$ cat config.mk
export PLATFORM = asap7
export DESIGN_NAME = led_blink_ctrl
export DESIGN_NICKNAME = d
export VERILOG_FILES = /design/src/rtl/led_blink_pkg.sv /design/src/rtl/led_blink_ctrl_tick_gen.sv /design/src/rtl/led_blink_ctrl.sv
export SDC_FILE = /design/constraint.sdc
export NUM_CORES = 1
export LEC_CHECK = 0
export ABC_CLOCK_PERIOD_IN_PS = 670
export BUFFER_PORTS_ARGS = -buffer_cell BUFx2_ASAP7_75t_R
export CORE_MARGIN = 0.75
export CORE_UTILIZATION = 55
export CORNER = TC
export CTS_CLUSTER_SIZE = 24
export DETAILED_ROUTE_END_ITERATION = 10
export PLACE_DENSITY = 0.82
export SLEW_MARGIN = 15
export SYNTH_ARGS = -nofsm -noshare
export SYNTH_HDL_FRONTEND = slang
export SYNTH_SLANG_ARGS = --single-unit
$ cat constraint.sdc
# times in ps, capacitances in fF
create_clock -name clk_i -period 670 [get_ports clk_i]
set_input_delay 100.5 -clock clk_i [delete_from_list [all_inputs] [get_ports clk_i]]
set_output_delay 100.5 -clock clk_i [all_outputs]
set_load 10 [all_outputs]
$ cat src/rtl/led_blink_pkg.sv
`default_nettype none
// +----------------------------------------------------------------------+
// | Module : led_blink_pkg                                               |
// | Purpose: Shared types for the LED blink controller: the per-channel  |
// |          2-bit mode encoding.                                        |
// | Ports  : none (package)                                              |
// | Rev    : 1.0  initial release                                        |
// +----------------------------------------------------------------------+
package led_blink_pkg;

   // Raw 2-bit mode field as it appears on the mode_i bus.
   typedef logic [1:0] mode_t;

   typedef enum logic [1:0] {
      MODE_OFF   = 2'd0,
      MODE_ON    = 2'd1,
      MODE_BLINK = 2'd2,
      MODE_PULSE = 2'd3
   } mode_e;

endpackage : led_blink_pkg
`default_nettype wire

$ cat src/rtl/led_blink_ctrl_tick_gen.sv
`default_nettype none
// +----------------------------------------------------------------------+
// | Module : tick_gen                                                    |
// | Purpose: Divides the system clock by DIV = FREQ/TICK_HZ and emits a  |
// |          registered one-cycle tick once per DIV cycles.              |
// | Ports  : clk_i  - system clock                                       |
// |          rst_i  - asynchronous active-high reset                     |
// |          tick_o - high in the cycle where the count equals DIV-1     |
// | Rev    : 1.0  initial release                                        |
// +----------------------------------------------------------------------+
module tick_gen #(
   parameter int FREQ    = 50_000_000,
   parameter int TICK_HZ = 1000
) (
   input  logic clk_i,
   input  logic rst_i,
   output logic tick_o
);

   localparam int DIV   = FREQ / TICK_HZ;
   localparam int CNT_W = (DIV > 1) ? $clog2(DIV) : 1;
   localparam logic [CNT_W-1:0] LAST = CNT_W'(DIV - 1);

   if (DIV < 1) begin : g_div_check
      $error("tick_gen: FREQ/TICK_HZ must be at least 1");
   end

   logic [CNT_W-1:0] cnt_q, cnt_d;
   logic             tick_q, tick_d;

   // The tick is registered from the next count value, so tick_q is high
   // exactly while cnt_q == LAST. With DIV == 1 the count is pinned at 0
   // and the tick stays high from the first edge after reset.
   always_comb begin
      cnt_d  = (cnt_q == LAST) ? '0 : cnt_q + 1'b1;
      tick_d = (cnt_d == LAST);
   end

   always_ff @(posedge clk_i or posedge rst_i) begin
      if (rst_i) begin
         cnt_q  <= '0;
         tick_q <= 1'b0;
      end else begin
         cnt_q  <= cnt_d;
         tick_q <= tick_d;
      end
   end

   assign tick_o = tick_q;

endmodule : tick_gen
`default_nettype wire

$ cat src/rtl/led_blink_ctrl.sv
`default_nettype none
// +----------------------------------------------------------------------+
// | Module : led_blink_ctrl                                              |
// | Purpose: Multi-channel LED blink controller. A shared prescaler tick |
// |          clocks per-channel OFF / ON / BLINK / one-shot PULSE logic. |
// | Ports  : clk_i   - system clock                                      |
// |          rst_i   - asynchronous active-high reset                    |
// |          load_i  - per-channel config load strobe                    |
// |          mode_i  - per-channel mode, channel n at [2n+1:2n]          |
// |          half_i  - per-channel half-period in ticks                  |
// |          led_o   - registered LED drive                              |
// |          done_o  - one-cycle pulse when a PULSE completes            |
// |          tick_o  - prescaler tick, exported                          |
// | Rev    : 1.0  initial release                                        |
// +----------------------------------------------------------------------+
module led_blink_ctrl
   import led_blink_pkg::*;
#(
   parameter int FREQ     = 50_000_000,
   parameter int TICK_HZ  = 1000,
   parameter int CHANNELS = 4,
   parameter int PER_W    = 16
) (
   input  logic                      clk_i,
   input  logic                      rst_i,
   input  logic [CHANNELS-1:0]       load_i,
   input  logic [2*CHANNELS-1:0]     mode_i,
   input  logic [PER_W*CHANNELS-1:0] half_i,
   output logic [CHANNELS-1:0]       led_o,
   output logic [CHANNELS-1:0]       done_o,
   output logic                      tick_o
);

   if (CHANNELS < 1 || CHANNELS > 32) begin : g_chan_check
      $error("led_blink_ctrl: CHANNELS must be in 1..32");
   end

   tick_gen #(
      .FREQ    (FREQ),
      .TICK_HZ (TICK_HZ)
   ) u_tick_gen (
      .clk_i  (clk_i),
      .rst_i  (rst_i),
      .tick_o (tick_o)
   );

   for (genvar n = 0; n < CHANNELS; n++) begin : g_chan
      mode_e             mode_q, mode_d;
      logic [PER_W-1:0]  half_q, half_d;
      logic [PER_W-1:0]  cnt_q,  cnt_d;
      logic              led_q,  led_d;
      logic              done_q, done_d;
      mode_e             mode_in;
      logic [PER_W-1:0]  half_in;

      assign mode_in = mode_e'(mode_i[2*n +: 2]);
      assign half_in = half_i[PER_W*n +: PER_W];

      always_comb begin
         mode_d = mode_q;
         half_d = half_q;
         cnt_d  = cnt_q;
         led_d  = led_q;
         done_d = 1'b0;
         // A load takes priority over a coincident tick: the tick is simply
         // not counted and the channel starts from count 0.
         if (load_i[n]) begin
            mode_d = mode_in;
            half_d = (half_in == '0) ? PER_W'(1) : half_in;
            cnt_d  = '0;
            led_d  = (mode_in != MODE_OFF);
         end else if (tick_o && (mode_q == MODE_BLINK || mode_q == MODE_PULSE)) begin
            if (cnt_q == half_q - 1'b1) begin
               cnt_d = '0;
               if (mode_q == MODE_BLINK) begin
                  led_d = ~led_q;
               end else begin
                  // One-shot: drop to OFF so no retrigger without a new load.
                  led_d  = 1'b0;
                  done_d = 1'b1;
                  mode_d = MODE_OFF;
               end
            end else begin
               cnt_d = cnt_q + 1'b1;
            end
         end
      end

      always_ff @(posedge clk_i or posedge rst_i) begin
         if (rst_i) begin
            mode_q <= MODE_OFF;
            half_q <= PER_W'(1);
            cnt_q  <= '0;
            led_q  <= 1'b0;
            done_q <= 1'b0;
         end else begin
            mode_q <= mode_d;
            half_q <= half_d;
            cnt_q  <= cnt_d;
            led_q  <= led_d;
            done_q <= done_d;
         end
      end

      assign led_o[n]  = led_q;
      assign done_o[n] = done_q;
   end

endmodule : led_blink_ctrl
`default_nettype wire

; ---- Word-level counts from Yosys, hierarchy flattened
; Cells that the tools add are included.
[word_totals]
register_bits = 161
output_inout_bits = 9
word_cells = 150
[op_classes]
addsub = 9
eq_ne = 18
mux = 65
bitwise = 4
n_reduce_logical = 32
[ops]
columns = operator, n
row1 = 16-bit two-way mux, 17
row2 = "16-bit by 1-bit adder with 16-bit output, second input constant", 5
row3 = 16-bit == test, 4
row4 = 16-bit zero test, 4
row5 = "16-bit by 1-bit subtractor with 16-bit output, second input constant", 4
row6 = "16-bit == test, second input constant", 2
row7 = 1-bit two-way mux, 32
row8 = 2-bit two-way mux, 16
row9 = 2-bit nonzero test, 12
row10 = "2-bit == test, second input constant", 8
row11 = 3-bit AND reduction, 4
row12 = "2-bit != test, second input constant", 4
row13 = 2-bit AND reduction, 4
row14 = 1-bit logical AND, 4
row15 = 1-bit logical OR, 4
row16 = 1-bit NOT, 4

; ---- Depth between registers and ports, before layout
; Gate-level depths: netlist (run 1).
[logic_depth]
ltp_word = 5
mapped_depth = 10
ltp_nobuf = 7

; ---- Cells and area by module
; From an unflattened synthesis (run 1), not the netlist that was laid out.
[hier_totals]
hier_cells = 1030
area_unflattened_um2 = 148.935
[by_module_without_submodules]
columns = module, instances, cells_each, area_each_um2, seq_area_each_um2
row1 = led_blink_ctrl, 1, 949, 135.988, 54.588
row2 = tick_gen, 1, 81, 12.947, 6.444

; ---- Worst setup path after synthesis (run 1)
; No wires, ideal clock.
[synth_timing]
path_kind = reg2reg
startpoint = register g_chan[3].half_q[5]
endpoint = register g_chan[3].led_q
arrival_ps = 350.0
setup_slack_ps = 300.4
path_stages_with_launch = 9
path_buffers = 1
period_less_slack_ps = 369.6
cell_sequence = DFFASRHQNx1 AND4x1 AND5x2 XOR2x1 AO221x1 AND4x2 AO21x1 BUFx3 OA211x2
[synth_between]
elab_chain_cells = 4
[synth_lines]
columns = item, line
row1 = start: declaration, led_blink_ctrl.sv:49  ; logic [PER_W-1:0] half_q, half_d;
row2 = start signal: assignment, led_blink_ctrl.sv:98  ; half_q <= half_d;
row3 = 16-bit by 1-bit subtractor with 16-bit output, led_blink_ctrl.sv:73  ; if (cnt_q == half_q - 1'b1) begin
row4 = 16-bit == test, led_blink_ctrl.sv:73
row5 = 2-bit nonzero test (no source line), n/a
row6 = 2-bit AND reduction (no source line), n/a
row7 = end signal: assignment, led_blink_ctrl.sv:100  ; led_q <= led_d;
row8 = end: declaration, led_blink_ctrl.sv:51  ; logic led_q, led_d;
; Every way passes these cells.
; A chain may end at the register's enable or synchronous reset.

; ---- Worst setup path after layout (run 1)
[layout_timing]
startpoint = register g_chan[2].half_q[0]
endpoint = register g_chan[2].cnt_q[7]
[layout_between]
elab_chain_cells = 5
[layout_lines]
columns = item, line
row1 = start: declaration, led_blink_ctrl.sv:49
row2 = start signal: assignment, led_blink_ctrl.sv:98
row3 = 16-bit by 1-bit subtractor with 16-bit output, led_blink_ctrl.sv:73
row4 = 16-bit == test, led_blink_ctrl.sv:73
row5 = 16-bit two-way mux, led_blink_ctrl.sv:73
row6 = 16-bit two-way mux, led_blink_ctrl.sv:72  ; end else if (tick_o && (mode_q == MODE_BLINK || mode_q == MODE_PULSE)) begin
row7 = 16-bit two-way mux, led_blink_ctrl.sv:67  ; if (load_i[n]) begin
row8 = end signal: assignment, led_blink_ctrl.sv:99  ; cnt_q <= cnt_d;
row9 = end: declaration, led_blink_ctrl.sv:50  ; logic [PER_W-1:0] cnt_q, cnt_d;
; Every way passes these cells. The select of a mux whose other input is x is not followed.

==> qor.txt, run 1 <==
CTS Hold Bufs - 0
Peak Freq - 2.26 GHz
I/O pin total - 87
Critical path's most frequent cell - AND4x1
Reg2reg end - g_chan[2].cnt_q[7]$_DFFE_PP0P_
GRT Overall Usage - 10.2%
Placed cells - 1,392
Die Wd - 18.3 um
Register-to-register setup slack - 227 ps
Hold slack - 31.5 ps
Rows - 61
Fin crit share - 66.1%
Largest net degree at the start of global routing - 69
RSZ-0062 raised after global routing - no
Die Ht - 18.3 um
Placed cell areas - 167 um^2
Worst skew pair latency - 89 ps
Setup WS post-layout - 227 ps
Core area - 276 um^2
Top FF cell, synth - DFFASRHQNx1
Clock Sinks - 161
Final setup violation count - 0
Slew Limit Headroom - 35.3%
Vias per Instance - 7.50
H-tree lvl count - 4
WS Path Type - reg -> reg
Maximum VDD drop - 0.00174 V
Final std cells w/o fill - 1,426
CP Launch Point - g_chan[2].half_q[0]$_DFFE_PP1P_
Post-CTS resize count - 0
Fraction of registers with async set/reset - 100%
CTS tree - done
Clock tree buffer depth - 2
Post-layout instance area - 174 um^2
Hold path depth - 3
Final net count - 1,369
TNS Setup - 0 ps
Arr. time, crit path - 522 ps
Crit path launch type - flop
DRT M2 WL - 1050 um
Clock transition at path regs - 18 ps
Routed via count - 10,700
CP required - 749 ps
Worst-path fanout max - 15
TritonRoute pass-1 iters - 4
CP max stage cell - DFFASRHQNx1
Fraction of final layout cells sized beyond drive strength 1 - 30.6%
CTS root buf - BUFx4
Setup bufs post-CTS - 0
Leakage power - 120 nW
Least-Margin Pin Slew - 207 ps
M3 routed WL - 1470 um
Antenna Nets Post-Route - 0
Placer Congestion - 0.559
Worst Skew - 8.11 ps
Initial Util - 56.1%
P&R area growth vs syn - 12.3%
Hold endpoint - g_chan[3].mode_q[1]$_DFFE_PP0P_
Post-synthesis register bit count - 161
Die ar. - 334 um^2
Cts bufs inserted - 17
DP Worst Slack - 237 ps
First-pass GRT wire length - 4610 um
Yosys top cell by area - DFFASRHQNx1
Post-synth cell types - 42
N_diodes - 0
Max-Cap Viols - 0
Critical path buffers and inverters - 0
Reg2reg start - g_chan[2].half_q[0]$_DFFE_PP1P_
DRC Markers - 0
Power Density - 3350 nW/um^2
DP Wirelength - 2090 um
Area of the mapped netlist - 155 um^2
Register area share after synthesis - 39.5%
Ys Warns - 1
Worst path max stage delay - 89 ps
Tmin final - 443 ps
Avg Synthesized Cell Area - 0.144 um^2
Final Hold Viols - 0
Final slew viol count - 0
Crit end category - flop
Hold wc startpoint - mode_i[7]
WL per Instance - 1.95 um
Vias in the first global route - 9,889
Synth top area share - 39.5%
R2r worst-path depth - 7
IO Port Bufs - 86
Synth top area cells - DFFASRHQNx1 39%, XNOR2x2 5.9%, NAND2x1 5.5%, OA21x2 5.1%, XOR2x2 4.8%
CP Cell Sequence - AND4x1, AND4x1, OA221x2, AND5x2, AND4x2, AOI21x1, OA211x2
Type of the tightest min-delay check - in -> reg
Crit-path leading delay family - simple AND/OR/NAND/NOR gates
DR iter-0 viols - 294
WL M4 - 195 um
GRT overflow - 0
Drt total wl - 2780 um
Cells after synthesis - 1,077
Status - finished clean
worst max-delay path by stage:
stage | end | cells after the start
floorplan | g_chan[0].half_q[0]$_DFFE_PP1P_ | 1
global placement | g_chan[2].cnt_q[7]$_DFFE_PP0P_ | 7
detailed placement | g_chan[2].cnt_q[7]$_DFFE_PP0P_ | 7
CTS | g_chan[2].cnt_q[7]$_DFFE_PP0P_ | 7
global route | g_chan[2].cnt_q[7]$_DFFE_PP0P_ | 7
finish | g_chan[2].cnt_q[7]$_DFFE_PP0P_ | 7
cells in the final DEF (no fill, tap or decap), types with 46 or more instances in the layout:
| master | count |
|---|---|
| INVx1 | 84 |
| BUFx2 | 86 |
| XNOR2x2 | 57 |
| DFFASRHQNx1 | 161 |
| OR3x1 | 64 |
| XOR2x2 | 46 |
| AND3x1 | 63 |
| TIEHIx1 | 161 |
| OA21x2 | 77 |
| NAND2x1 | 98 |
power breakdown:
| group | leakage, nW | total [W] | switching (W) | internal [W] |
|---|---|---|---|---|
| sequential | 26.3 | 0.000231 | 0.0000206 | 0.000210 |
| clock | 7.15 | 0.000250 | 0.000127 | 0.000123 |
| combinational | 86.7 | 0.000100 | 0.0000509 | 0.0000490 |
cells in the mapped netlist (22+ instances only):
cell,number
OA21x2,77
OR3x1,64
XNOR2x2,57
BUFx2,45
AND3x1,63
AND5x1,22
OR4x1,25
AO21x1,34
DFFASRHQNx1,161
XOR2x2,46
OR2x2,22
OAI21x1,28
AND2x2,39
NOR2x1,39
AND4x1,39
NAND2x1,98
INVx1,86
per-stage QoR:
step | util, % | power (W)
2_1_floorplan | - | 0.000319
3_3_place_gp | 60.7 | 0.000333
3_5_place_dp | 60.7 | 0.000335
4_1_cts | 62.9 | 0.000584
5_1_grt | 63.0 | 0.000600
6_report | 63.0 | 0.000581
registers in the layout, indices dropped and copies added, names as in the netlist:
signal             flops
g_chan.mode_q          8
u_tick_gen.tick_o      1
g_chan.half_q         64
g_chan.led_q           4
u_tick_gen.cnt_q      16
g_chan.cnt_q          64
g_chan.done_q          4
worst reg2reg max path, delay by kind of cell (launching register included):
kind	cells	stage delay (ps)
and+or+nand+nor	4	215
AOI/OAI and AO/OA	3	130
DFF	1	89
kinds of logic (layout without fill, tap and decap cells):
| logic type | after synthesis | after routing | share of synthesized area (%) |
|---|---|---|---|
| buffers and inverters | 143 | 210 | 5.46 |
| xor gates and xnor gates | 104 | 104 | 10.8 |
| other | 1 | 161 | 0.0283 |
| AOI/OAI and AO/OA | 222 | 222 | 16.6 |
| adders and majority gates | 1 | 1 | 0.0849 |
| and+or+nand+nor | 445 | 445 | 27.6 |
| DFF | 161 | 161 | 39.5 |
area by class of cell:
| type | instances | area, um^2 |
|---|---|---|
| Clock buffer | 18 | 3.57 |
| Clock inverter | 14 | 2.46 |
| Fill cell | 1413 | 102 |
| Inverter | 86 | 3.82 |
| Multi-Input combinational cell | 772 | 85.1 |
| Sequential cell | 161 | 61.0 |
| Tap cell | 122 | 3.56 |
| Tie cell | 161 | 7.04 |
| Timing Repair Buffer | 92 | 7.03 |
routing by layer:
layer / share of wire [%] / vias to the layer above / global-route usage [%]
M7: 0 / - / 0
M2: 38 / 6017 / 23.9
M5: 2.4 / 0 / 2.46
M1: - / 4065 / -
M6: 0 / 0 / 0
M3: 53 / 529 / 21.6
M4: 7.0 / 80 / 2.05
(Power assumes the default switching activity.)
==> inputs of run 2 (changes only) <==
Settings changed: ABC_CLOCK_PERIOD_IN_PS 670 to 440, CORE_UTILIZATION 55 to 61, PLACE_DENSITY 0.82 to 0.85.
Clock period 670 ps to 440 ps, I/O delays scaled along.
==> run 2 against run 1 <==
  * Global-route usage is 0.98 points higher
  * Sequential cell count unchanged
  * Highest routed layer unchanged
  * Sequential share of layout area shrank 1.1 points
  * Critical path type unchanged
==> qor.txt, run 2 (synthesis gave the netlist of run 1 again) <==
Clock transition at path regs - 18 ps (about the same)
Initial Util - 62.2% (was 56.1%)
DRT M2 WL - 1030 um (was 1050 um)
Final Hold Viols - 0 (unchanged)
Layout fillers - 1,208 (was 1,413)
DRC Markers - 0 (unchanged)
CTS root buf - BUFx4 (unchanged)
M3 routed WL - 1530 um (was 1470 um)
WL per Instance - 1.90 um (was 1.95 um)
Final slew viol count - 0 (unchanged)
Hold path depth - 2 (was 3)
H-tree lvl count - 4 (unchanged)
First-pass GRT wire length - 4560 um (was 4610 um)
Max-Cap Viols - 0 (unchanged)
Hold endpoint - g_chan[3].half_q[5]$_DFFE_PP0P_ (was g_chan[3].mode_q[1]$_DFFE_PP0P_)
Vias in the first global route - 10,100 (was 9,889)
Die Ht - 17.4 um (was 18.3 um)
Routed via count - 11,100 (was 10,700)
Crit end category - flop (unchanged)
Final setup violation count - 0 (unchanged)
WS Path Type - reg -> reg (unchanged)
Top Registers - g_chan.cnt_q (64), g_chan.half_q (64), u_tick_gen.cnt_q (16) (unchanged)
Leakage power - 126 nW (was 120 nW)
Slew Limit Headroom - 35.7% (was 35.3%)
Placed cells - 1,406 (was 1,392)
Core area - 249 um^2 (was 276 um^2)
Total power - 0.000895 W (was 0.000581 W)
Arr. time, crit path - 499 ps (was 522 ps)
Drt total wl - 2840 um (was 2780 um)
GRT Overall Usage - 11.2% (was 10.2%)
P&R area growth vs syn - 15.8% (was 12.3%)
Antenna Nets Post-Route - 0 (unchanged)
Hold wc startpoint - half_i[53] (was mode_i[7])
Clock tree buffer depth - 2 (unchanged)
Worst Skew - 7.51 ps (was 8.11 ps)
Power Density - 5000 nW/um^2 (was 3350 nW/um^2)
R2r worst-path depth - 7 (unchanged)
Register area - 61.0 um^2 (unchanged)
Peak Freq - 2.37 GHz (was 2.26 GHz)
Setup bufs post-CTS - 0 (unchanged)
Final Core Density - 72.0% (was 63.0%)
Die ar. - 303 um^2 (was 334 um^2)
N_diodes - 0 (unchanged)
Least-Margin Pin Slew - 206 ps (was 207 ps)
CP required - 516 ps (was 749 ps)
Rows - 58 (was 61)
IO Port Bufs - 86 (unchanged)
Placer Congestion - 0.574 (was 0.559)
Fin crit share - 96.1% (was 66.1%)
WL M4 - 228 um (was 195 um)
Clock Sinks - 161 (unchanged)
Register-to-register setup slack - 17 ps (was 227 ps)
Final net count - 1,446 (was 1,369)
Reg2reg start - g_chan[2].half_q[3]$_DFFE_PP0P_ (was g_chan[2].half_q[0]$_DFFE_PP1P_)
I/O pin total - 87 (unchanged)
Status - finished clean (unchanged)
Type of the tightest min-delay check - in -> reg (unchanged)
Fraction of final layout cells sized beyond drive strength 1 - 34.5% (was 30.6%)
Worst-path fanout max - 15 (unchanged)
Largest net degree at the start of global routing - 82 (was 69)
Maximum VDD drop - 0.00297 V (was 0.00174 V)
Most frequent cells in the layout - 161 x DFFASRHQNx1, 161 x TIEHIx1, 145 x BUFx2 (was 161 x DFFASRHQNx1, 161 x TIEHIx1, 98 x NAND2x1)
TNS Setup - 0 ps (unchanged)
DR iter-0 viols - 326 (was 294)
GRT overflow - 0 (unchanged)
TritonRoute pass-1 iters - 4 (unchanged)
Cts bufs inserted - 17 (unchanged)
DP Wirelength - 2090 um (about the same)
Tmin final - 423 ps (was 443 ps)
CTS tree - done (unchanged)
Final std cells w/o fill - 1,497 (was 1,426)
Multi-input logic area - 85.1 um^2 (unchanged)
Reg2reg end - g_chan[2].cnt_q[7]$_DFFE_PP0P_ (unchanged)
RSZ-0062 raised after global routing - no (unchanged)
Top routing layer used - M5 (unchanged)
Worst skew pair latency - 88 ps (was 89 ps)
Vias per Instance - 7.44 (was 7.50)
Die Wd - 17.4 um (was 18.3 um)
Crit path launch type - flop (unchanged)
## run 2: cell types whose count changed in the layout (fill, tap and decap cells not counted)
cell          before  now
INVx5              2    3
BUFx6f             4    3
BUFx3              2   21
INVx6              1    4
BUFx2             86  145
INVx4              6    4
BUFx10            17   16
CKINVDCx5p33       3    4
INVx3              1    0
BUFx8              0    1
CKINVDCx8          1    0
CKINVDCx6p67       1    0
## run 2: worst max-delay path by stage
stage	start	end	cells past startpoint
6_report	g_chan[2].half_q[3]$_DFFE_PP0P_	g_chan[2].cnt_q[7]$_DFFE_PP0P_	7
5_1_grt	g_chan[2].half_q[3]$_DFFE_PP0P_	g_chan[2].cnt_q[7]$_DFFE_PP0P_	7
4_1_cts	g_chan[2].half_q[3]$_DFFE_PP0P_	g_chan[2].cnt_q[7]$_DFFE_PP0P_	7
3_5_place_dp	g_chan[2].half_q[3]$_DFFE_PP0P_	g_chan[2].cnt_q[7]$_DFFE_PP0P_	7
3_3_place_gp	g_chan[2].half_q[3]$_DFFE_PP0P_	g_chan[2].cnt_q[7]$_DFFE_PP0P_	7
2_1_floorplan	rst_i	g_chan[0].half_q[0]$_DFFE_PP1P_	1
## run 2: timing repair
item                                    4_1_cts  5_1_grt
endpoints found under the hold margin         9       50
endpoints found under the setup margin        0        0
gates resized for setup                       0        0
hold buffers                                  9       50
## run 2: stage by stage
| stage | hold WS [ps] | worst slack [ps] | instance area [um^2] |
|---|---|---|---|
| after detailed placement | 61.1 | 29.5 | 169 |
| final | 4.06 | 17.3 | 179 |
| after floorplan | 57.8 | 64.2 | 162 |
| after global placement | 60.5 | 35.8 | 169 |
| after global routing | 0.615 | 6.36 | 179 |
| after CTS | 0.101 | 22.5 | 175 |
## run 2: metal layers
layer | track usage (%) | vias to the layer above
M1 | - | 4219
M2 | 25.8 | 6223
M3 | 24.3 | 620
M4 | 2.06 | 77
M5 | 2.39 | 0
M6 | 0 | 0
M7 | 0 | -
## run 2: where the power goes
group          total (W)  internal [W]  switching, W
Combinational   0.000173     0.0000851     0.0000875
Clock           0.000378      0.000187      0.000192
Sequential      0.000345      0.000320     0.0000249
## run 2: layout make-up
| cell class | count | share of cell area [%] |
|---|---|---|
| Clock buffer | 18 | 1.98 |
| Tie cell | 161 | 3.93 |
| Sequential cell | 161 | 34.1 |
| Clock inverter | 14 | 1.29 |
| Tap cell | 116 | 1.89 |
| Inverter | 86 | 2.13 |
| Timing Repair Buffer | 169 | 7.17 |
| Multi-Input combinational cell | 772 | 47.5 |
## run 2: critical path, cell delays in order, from the launching register on
cell and delay [ps]:
DFFASRHQNx1 76, AND4x1 69, AND4x1 50, OA221x2 26
AND5x2 41, AND4x2 46, AOI21x1 40, OA211x2 61
